[src/rtl/if_pkg.sv]
// if_pkg: shared constants and types for the instruction fetch stage.
package if_pkg;
    localparam logic [31:0] NOP_INSTR = 32'h0000_0013;
    localparam logic [31:0] DEFAULT_RESET_PC = 32'h0000_0000;
    typedef enum logic [1:0] {IDLE, REQ, WAIT, DROP} fetch_state_t;
    typedef struct packed {
        logic [31:0] pc;
        logic [31:0] instr;
    } fetch_entry_t;
endpackage

[src/rtl/fetch_buf.sv]
// fetch_buf: small in-order {pc, instr} buffer, DEPTH 1 or 2, with synchronous clear.
module fetch_buf
    import if_pkg::*;
#(
    parameter int DEPTH = 1
) (
    input  logic         clk,
    input  logic         rst,
    input  logic         clr,
    input  logic         push,
    input  logic         pop,
    input  fetch_entry_t din,
    output fetch_entry_t head,
    output logic         empty,
    output logic         full
);
    localparam int W = $bits(fetch_entry_t);
    logic [DEPTH*W-1:0] mem;
    logic [1:0] cnt, wr_idx;
    assign wr_idx = cnt - {1'b0, pop};
    assign head = mem[W-1:0];
    assign empty = cnt == 2'd0;
    assign full = cnt == 2'(DEPTH);
    // entry 0 is always the oldest; a pop shifts the rest down
    always_ff @(posedge clk or posedge rst)
        if (rst) begin
            cnt <= '0;
            mem <= '0;
        end else if (clr) begin
            cnt <= '0;
        end else begin
            cnt <= cnt + {1'b0, push} - {1'b0, pop};
            mem <= pop ? mem >> W : mem;
            if (push) mem[int'(wr_idx)*W +: W] <= din;
        end
endmodule

[src/rtl/if_stage.sv]
// if_stage: instruction fetch stage with one outstanding request and a fetch buffer.
// Define IF_PREFETCH_BUF_EN for a 2-entry prefetch buffer instead of a single holding register.
module if_stage
    import if_pkg::*;
#(
    parameter logic [31:0] RESET_PC = DEFAULT_RESET_PC
) (
    input  logic        clk,
    input  logic        rst,
    output logic        imem_req,
    output logic [31:0] imem_addr,
    input  logic        imem_gnt,
    input  logic        imem_rvalid,
    input  logic [31:0] imem_rdata,
    input  logic        hold,
    input  logic        redirect,
    input  logic [31:0] redirect_pc,
    input  logic        reboot,
    output logic [31:0] instr,
    output logic [31:0] pc_out,
    output logic        isinstruct_IF
);
`ifdef IF_PREFETCH_BUF_EN
    localparam int BUF_DEPTH = 2;
`else
    localparam int BUF_DEPTH = 1;
`endif
    localparam logic [31:0] RST_PC = {RESET_PC[31:2], 2'b00};
    fetch_state_t state;
    fetch_entry_t head, rsp;
    logic [31:0] pc, rsp_pc, tgt;
    logic flush, fire, accept, buf_empty, buf_full;
    assign flush = redirect | reboot;
    assign tgt = reboot ? RST_PC : redirect_pc & ~32'h3;
    assign imem_req = state == REQ && !buf_full;
    assign imem_addr = pc;
    assign fire = imem_req & imem_gnt;
    assign accept = imem_rvalid && state == WAIT && !flush;
    assign rsp = '{pc: rsp_pc, instr: imem_rdata};

    fetch_buf #(.DEPTH(BUF_DEPTH)) u_buf (
        .clk  (clk),
        .rst  (rst),
        .clr  (flush),
        .push (accept && (hold || !buf_empty)),
        .pop  (!flush && !hold && !buf_empty),
        .din  (rsp),
        .head (head),
        .empty(buf_empty),
        .full (buf_full)
    );

    // a grant coinciding with a redirect leaves a stale response to discard
    always_ff @(posedge clk or posedge rst)
        if (rst) begin
            state <= IDLE;
            pc <= RST_PC;
            rsp_pc <= '0;
        end else begin
            case (state)
                IDLE: state <= REQ;
                REQ: if (fire) state <= flush ? DROP : WAIT;
                WAIT: if (imem_rvalid) state <= REQ; else if (flush) state <= DROP;
                DROP: if (imem_rvalid) state <= REQ;
                default: state <= IDLE;
            endcase
            pc <= flush ? tgt : fire ? pc + 32'd4 : pc;
            if (fire) rsp_pc <= pc;
        end

    always_ff @(posedge clk or posedge rst)
        if (rst) begin
            instr <= NOP_INSTR;
            pc_out <= '0;
            isinstruct_IF <= 1'b0;
        end else if (flush || (!hold && buf_empty && !accept)) begin
            instr <= NOP_INSTR;
            pc_out <= '0;
            isinstruct_IF <= 1'b0;
        end else if (!hold) begin
            instr <= buf_empty ? imem_rdata : head.instr;
            pc_out <= buf_empty ? rsp_pc : head.pc;
            isinstruct_IF <= 1'b1;
        end
endmodule

[config.mk]
export PLATFORM = asap7
export DESIGN_NAME = if_stage
export DESIGN_NICKNAME = d
export VERILOG_FILES = /design/src/rtl/if_pkg.sv /design/src/rtl/fetch_buf.sv /design/src/rtl/if_stage.sv
export SDC_FILE = /design/constraint.sdc
export NUM_CORES = 1
export LEC_CHECK = 0
export BUFFER_PORTS_ARGS = -buffer_cell BUFx2_ASAP7_75t_R
export CAP_MARGIN = 40
export CORE_ASPECT_RATIO = 1.1
export CORE_UTILIZATION = 55
export CORNER = TC
export CTS_CLUSTER_DIAMETER = 20
export CTS_CLUSTER_SIZE = 30
export DETAILED_ROUTE_END_ITERATION = 10
export PLACE_DENSITY = 0.79
export SLEW_MARGIN = 5
export SYNTH_ARGS = -nofsm -noshare
export SYNTH_HDL_FRONTEND = slang
export SYNTH_SLANG_ARGS = --single-unit
[constraint.sdc]
# times in ps, capacitances in fF
create_clock -name clk -period 1100 [get_ports clk]
set_input_delay 55 -clock clk [delete_from_list [all_inputs] [get_ports clk]]
set_output_delay 55 -clock clk [all_outputs]
set_load 10 [all_outputs]
# Word level (Yosys, flattened, before mapping)

Index checks and enable logic that the tools add are counted.

Register bits: 197
Input port bits: 71
Output and inout port bits: 98
Word-level logic and storage cells: 65

Add/sub/neg operators: 5
Equal/unequal tests: 8
Shifts and indexed selects: 2
Mux-type cells: 21
Bitwise logic cells: 2
Reductions and logical operators: 19

Operators with widths:

| operator                                                                 | number |
|---|---|
| 32-bit 2-to-1 mux                                                        | 9 |
| 64-bit 2-to-1 mux                                                        | 2 |
| 64-bit bitwise mux                                                       | 1 |
| 64-bit by 33-bit variable shift with 64-bit output, first input constant | 1 |
| 64-bit by 33-bit indexed part select with 64-bit output                  | 1 |
| 8-bit negator with 33-bit output                                         | 1 |
| 32-bit by 3-bit adder with 32-bit output, second input constant          | 1 |
| 2-bit 2-to-1 mux                                                         | 5 |
| 1-bit logical AND                                                        | 8 |
| 2-bit one-hot mux with 4 select lines                                    | 1 |
| 1-bit logical NOT                                                        | 5 |
| 2-bit by 1-bit == test with 1-bit output, second input constant          | 2 |
| 2-bit == test, second input constant                                     | 2 |
| 2-bit logical NOT                                                        | 2 |
| 2-bit inequality test, second input constant                             | 2 |
| 2-bit by 1-bit subtractor with 2-bit output                              | 2 |
| 1-bit 2-to-1 mux                                                         | 3 |
| 3-bit inequality test, second input constant                             | 1 |
| 3-bit AND reduction                                                      | 1 |
| 2-bit by 1-bit adder with 2-bit output                                   | 1 |
| 1-bit logical OR                                                         | 2 |
| 2-bit by 1-bit inequality test with 1-bit output, second input constant  | 1 |
| 2-bit nonzero test                                                       | 1 |
| 1-bit AND                                                                | 1 |
| 1-bit bitwise OR                                                         | 1 |

# Depth between registers and ports, before layout

Word-level depth: 9
Gate-level depth with buffers: 9
Mapped depth without buffers: 6

# Hierarchy

A second synthesis with hierarchy kept.

Cells, all modules: 968
Area, all modules: 142.417 um^2

By module, submodules not included:

| module    | times used | cells an instance | area an instance (um^2) |
|---|---|---|---|
| if_stage  | 1          | 735               | 102.745 |
| fetch_buf | 1          | 233               | 39.672 |

# Least setup slack after synthesis

Ideal clock, no wire load.

Kind: flip-flop to flip-flop
Start point: reg u_buf.cnt[0]
End point: reg pc[6] (netlist: imem_addr[6])
Setup time: 27.5 ps
Data arrival time: 311.9 ps
Required time: 1072.5 ps
Path slack: 760.6 ps
Stages on the path, launching flop included: 10
Buffers on the path: 3
Clock period less this slack: 339.4 ps
Cell sequence: DFFASRHQNx1 > BUFx2 > INVx2 > AO211x2 > INVx2 > NAND2x1 > BUFx2 > BUFx2 > OAI21x1 > AOI22x1

Cells in the longest elaborated chain, start to end: 5

RTL lines:

| element                                  | line            | text |
|---|---|---|
| from (decl)                              | fetch_buf.sv:19 | `logic [1:0] cnt, wr_idx;` |
| from (signal assigned)                   | fetch_buf.sv:32 | `cnt <= cnt + {1'b0, push} - {1'b0, pop};` |
| 2-bit by 1-bit == test with 1-bit output | fetch_buf.sv:23 | `assign full = cnt == 2'(DEPTH);` |
| 1-bit logical NOT                        | if_stage.sv:35  | `assign imem_req = state == REQ && !buf_full;` |
| 1-bit logical AND                        | if_stage.sv:35  |  |
| via imem_req                             | if_stage.sv:10  | `output logic imem_req,` |
| 1-bit AND                                | if_stage.sv:37  | `assign fire = imem_req & imem_gnt;` |
| 2-bit nonzero test (no source line)      | -               |  |
| to (signal assigned)                     | if_stage.sv:67  | `pc <= flush ? tgt : fire ? pc + 32'd4 : pc;` |
| to (decl)                                | if_stage.sv:31  | `logic [31:0] pc, rsp_pc, tgt;` |

The timed path passes the listed nets, and every way through them passes these cells.
A chain may end at the register's enable or synchronous reset.

# Worst setup path after layout

Start point: reg u_buf.cnt[0]
End point: reg pc[5] (netlist: imem_addr[5])

Cells in the longest elaborated chain, start to end: 5

RTL lines:

| element                                  | line |
|---|---|
| 2-bit by 1-bit == test with 1-bit output | fetch_buf.sv:23 |
| 1-bit logical NOT                        | if_stage.sv:35 |
| 1-bit logical AND                        | if_stage.sv:35 |
| 1-bit AND                                | if_stage.sv:37 |
| 2-bit nonzero test (no source line)      | - |

No other way between the ends.

==> out/results.ini <==
[pwr]
p_int_uw = 324
p_sw_frac = 0.326
p_clk_frac = 0.331
p_switching_uw = 156
power_density_mw_per_mm2 = 2770
vdd_drop_max_mv = 1.24
pwr-share-comb = 0.233
seq_power_share = 0.435
power.static_leakage_uw = 0.123

[cts]
postCtsHoldBufs = 49
cts_setup_buffers = 0
cts_made_buffers = 17
cts_resized = 0
cts_tree = done
clkSinkCount = 193
clk_pin_slew_ps = 18
clock_latency_ps = 88
root_buffer = BUFx4
h-tree-depth = 4
clockBufferDepth = 2

[synth]
ys_ff_latch = 193
postSynthAreaPerCell_sq_um = 0.151
ys_types = 35
synth-seq-area-share = 0.513
synth_warnings = 1
synth.area.top_cells = DFFASRHQNx1, OAI22x1, OA21x2
netlist_instances = 944
synthesis.area_sq_um = 143
ys_async_sr_fraction = 1.00
synth_top_area_frac = 0.513
netlist.top_cell.by_area = DFFASRHQNx1
synth_ff_type = DFFASRHQNx1

[route]
drtAntennaViolNets = 0
wl_microns = 2990
wl_m4_microns = 355
drc = 0
vias = 10400
wire_per_inst_microns = 2.05
firstDrtPassIters = 4
m2Wirelength_microns = 1050
route.m3.wl_microns = 1510
drtIter0Drc = 256
vias_per_cell = 7.18

[finish]
multi_input_area_sq_um = 58.6
fin_cells = 1454
drive_above_1_share = 0.283
antenna_cells = 0
fillers = 1352
register_area_sq_um = 73.2
utilization = 0.678
syn_to_final_growth_pct = 21.7
layout.nets = 1389

[setup_path]
slowest_stage = DFFASRHQNx1
worstPathRequired_ps = 1167
critical-path-max-stage-delay_ps = 64
crit_buf_inv = 5
worst_setup_path_start_kind = register
worstPathCellList = BUFx3, INVx2, AO211x2, INVx2, NAND2x1, BUFx3, BUFx16f, OA21x2, OA21x2
worstSetupPathType = reg -> reg
cp_max_fo = 37
cp.arrival_ps = 514
end_kind = register
cp_top_family = buffers and inverters

[timing]
worst_pin_slew_ps = 231
fin_ws_ps = 652
tns_ps = 0
hold_viol_final = 0
finalMaxSlewViolations = 0
min_period_ps = 448
final.period_utilization = 0.407
slew_headroom = 0.279
setup_violations = 0
fmax_mhz = 2230
rsz0062_at_grt = false
clock_skew_ps = 6.36

[placed_design]
io_buffers = 164
place_hpwl_microns = 1970
place.gp.congestion = 0.550
dp.cells = 1364
place_ws_ps = 650

[flow_run]
maxCapViolCount = 0

[floorplan]
rows = 62
core_sq_um = 256
initial_core_util = 0.557
die_w_microns = 17.4
dieArea_sq_um = 328
io_pins = 169
die_h_microns = 18.9

[grt]
grt_max_degree = 95
track_usage = 0.111
grt_overflow_total = 0
grt_pass1_vias = 9619
grt_pass1_wl_microns = 4860

[status]
status = finished, final reports clean

[hold_path]
hold_path.class = in -> async

## power groups by stage
stage	sequential (uW)	combinational [uW]	clock [uW]
finish	209	112	159
detailed placement	213	107	0
CTS	209	110	161
global route	210	117	167
global placement	212	105	0
floorplan	211	93.2	0
## through the flow
stage	hold WS (ps)	area [sq um]	total power [uW]
finish	6.31	174	480
CTS	0.158	173	480
global placement	56.5	162	317
detailed placement	56.4	164	320
global route	2.00	174	495
floorplan	54.4	151	304
## worst reg2reg max path, stage delays in order, from the launching register on
cell,delay (ps)
DFFASRHQNx1,64
BUFx3,53
INVx2,29
AO211x2,53
INVx2,26
NAND2x1,39
BUFx3,57
BUFx16f,45
OA21x2,41
OA21x2,20
## flip-flops by register name, summed over array words and instances (netlist names)
register and cells:
imem_addr 30, state 2, isinstruct_IF 1, rsp_pc 30, pc_out 32, u_buf.head 64
u_buf.cnt 2, instr 32
## cells in the mapped netlist (4+ instances only)
library cell  instances
OR2x2                 6
OR4x1                16
BUFx2                71
DFFASRHQNx1         193
NAND2x1              48
XNOR2x2               6
AND4x1                4
NOR2x1               37
AO32x1               15
AO21x1               76
OA21x2               76
OR5x1                 6
AND5x1                6
OR3x1                57
AND3x1               43
AND2x2                7
OA211x2               5
AO22x1                5
OAI21x1              65
OAI22x1              62
AOI22x1               4
INVx1               113
## path summary, 6_finish.rpt
path                                 start            end  slack, ps  depth (start not counted)
min in group clk           redirect_pc[18]  imem_addr[18]          7                          3
setup / recovery              u_buf.cnt[0]   imem_addr[5]        652                          9
setup reg to reg              u_buf.cnt[0]   imem_addr[5]        652                          9
hold reg to reg             u_buf.head[33]      pc_out[1]         50                          1
hold / removal                         rst      instr[12]          6                          3
max in group asynchronous              rst       instr[1]        880                          5
## final cells by class
type                       count  share of cell area
tap                          124              0.0208
inverter                     115              0.0294
tie                          195              0.0492
clock inverter                 9             0.00739
timing repair buffer         237               0.110
sequential                   193               0.422
multi-input combinational    559               0.338
clock buffer                  22              0.0240
## kinds of logic after synthesis
| family | count (synthesis) | share of synthesized area |
|---|---|---|
| XOR/XNOR | 7 | 0.00798 |
| flip-flops | 193 | 0.513 |
| AND/OR/NAND/NOR | 232 | 0.148 |
| other | 2 | 0.000614 |
| AO/OA/AOI/OAI | 320 | 0.255 |
| buffers and inverters | 190 | 0.0751 |
## routing by layer
layer	vias to the layer above	share of wire	GRT usage
M3	750	0.51	0.224
M6	0	0	0
M5	0	0.022	0.0241
M4	91	0.12	0.0344
M1	3821	-	-
M2	5772	0.35	0.266
M7	-	0	0
## cells in the final DEF, fill, tap and decap left out, types with 2 or more instances in the layout
cell type and instances:
TIEHIx1 193, INVx3 2, AND2x2 7, AO21x1 76, OR5x1 6, NAND2x1 48
OA22x2 3, BUFx3 5, DFFASRHQNx1 193, CKINVDCx5p33 2, OR2x2 6, BUFx2 223
AOI22x1 4, INVx1 112, AO32x1 15, OA211x2 5, AO22x1 5, OAI21x1 65
OR4x1 16, INVx4 3, OAI22x1 62, BUFx16f 2, AND3x1 43, OA21x2 76
INVx2 2, BUFx6f 6, AND5x1 6, BUFx24 2, AOI21x1 3, XNOR2x2 6
AO221x1 3, INVx5 2, BUFx10 17, OR3x1 57, AND4x1 4, BUFx8 3
TIELOx1 2, NOR2x1 37, NOR3x1 2
(Power assumes the default switching activity.)
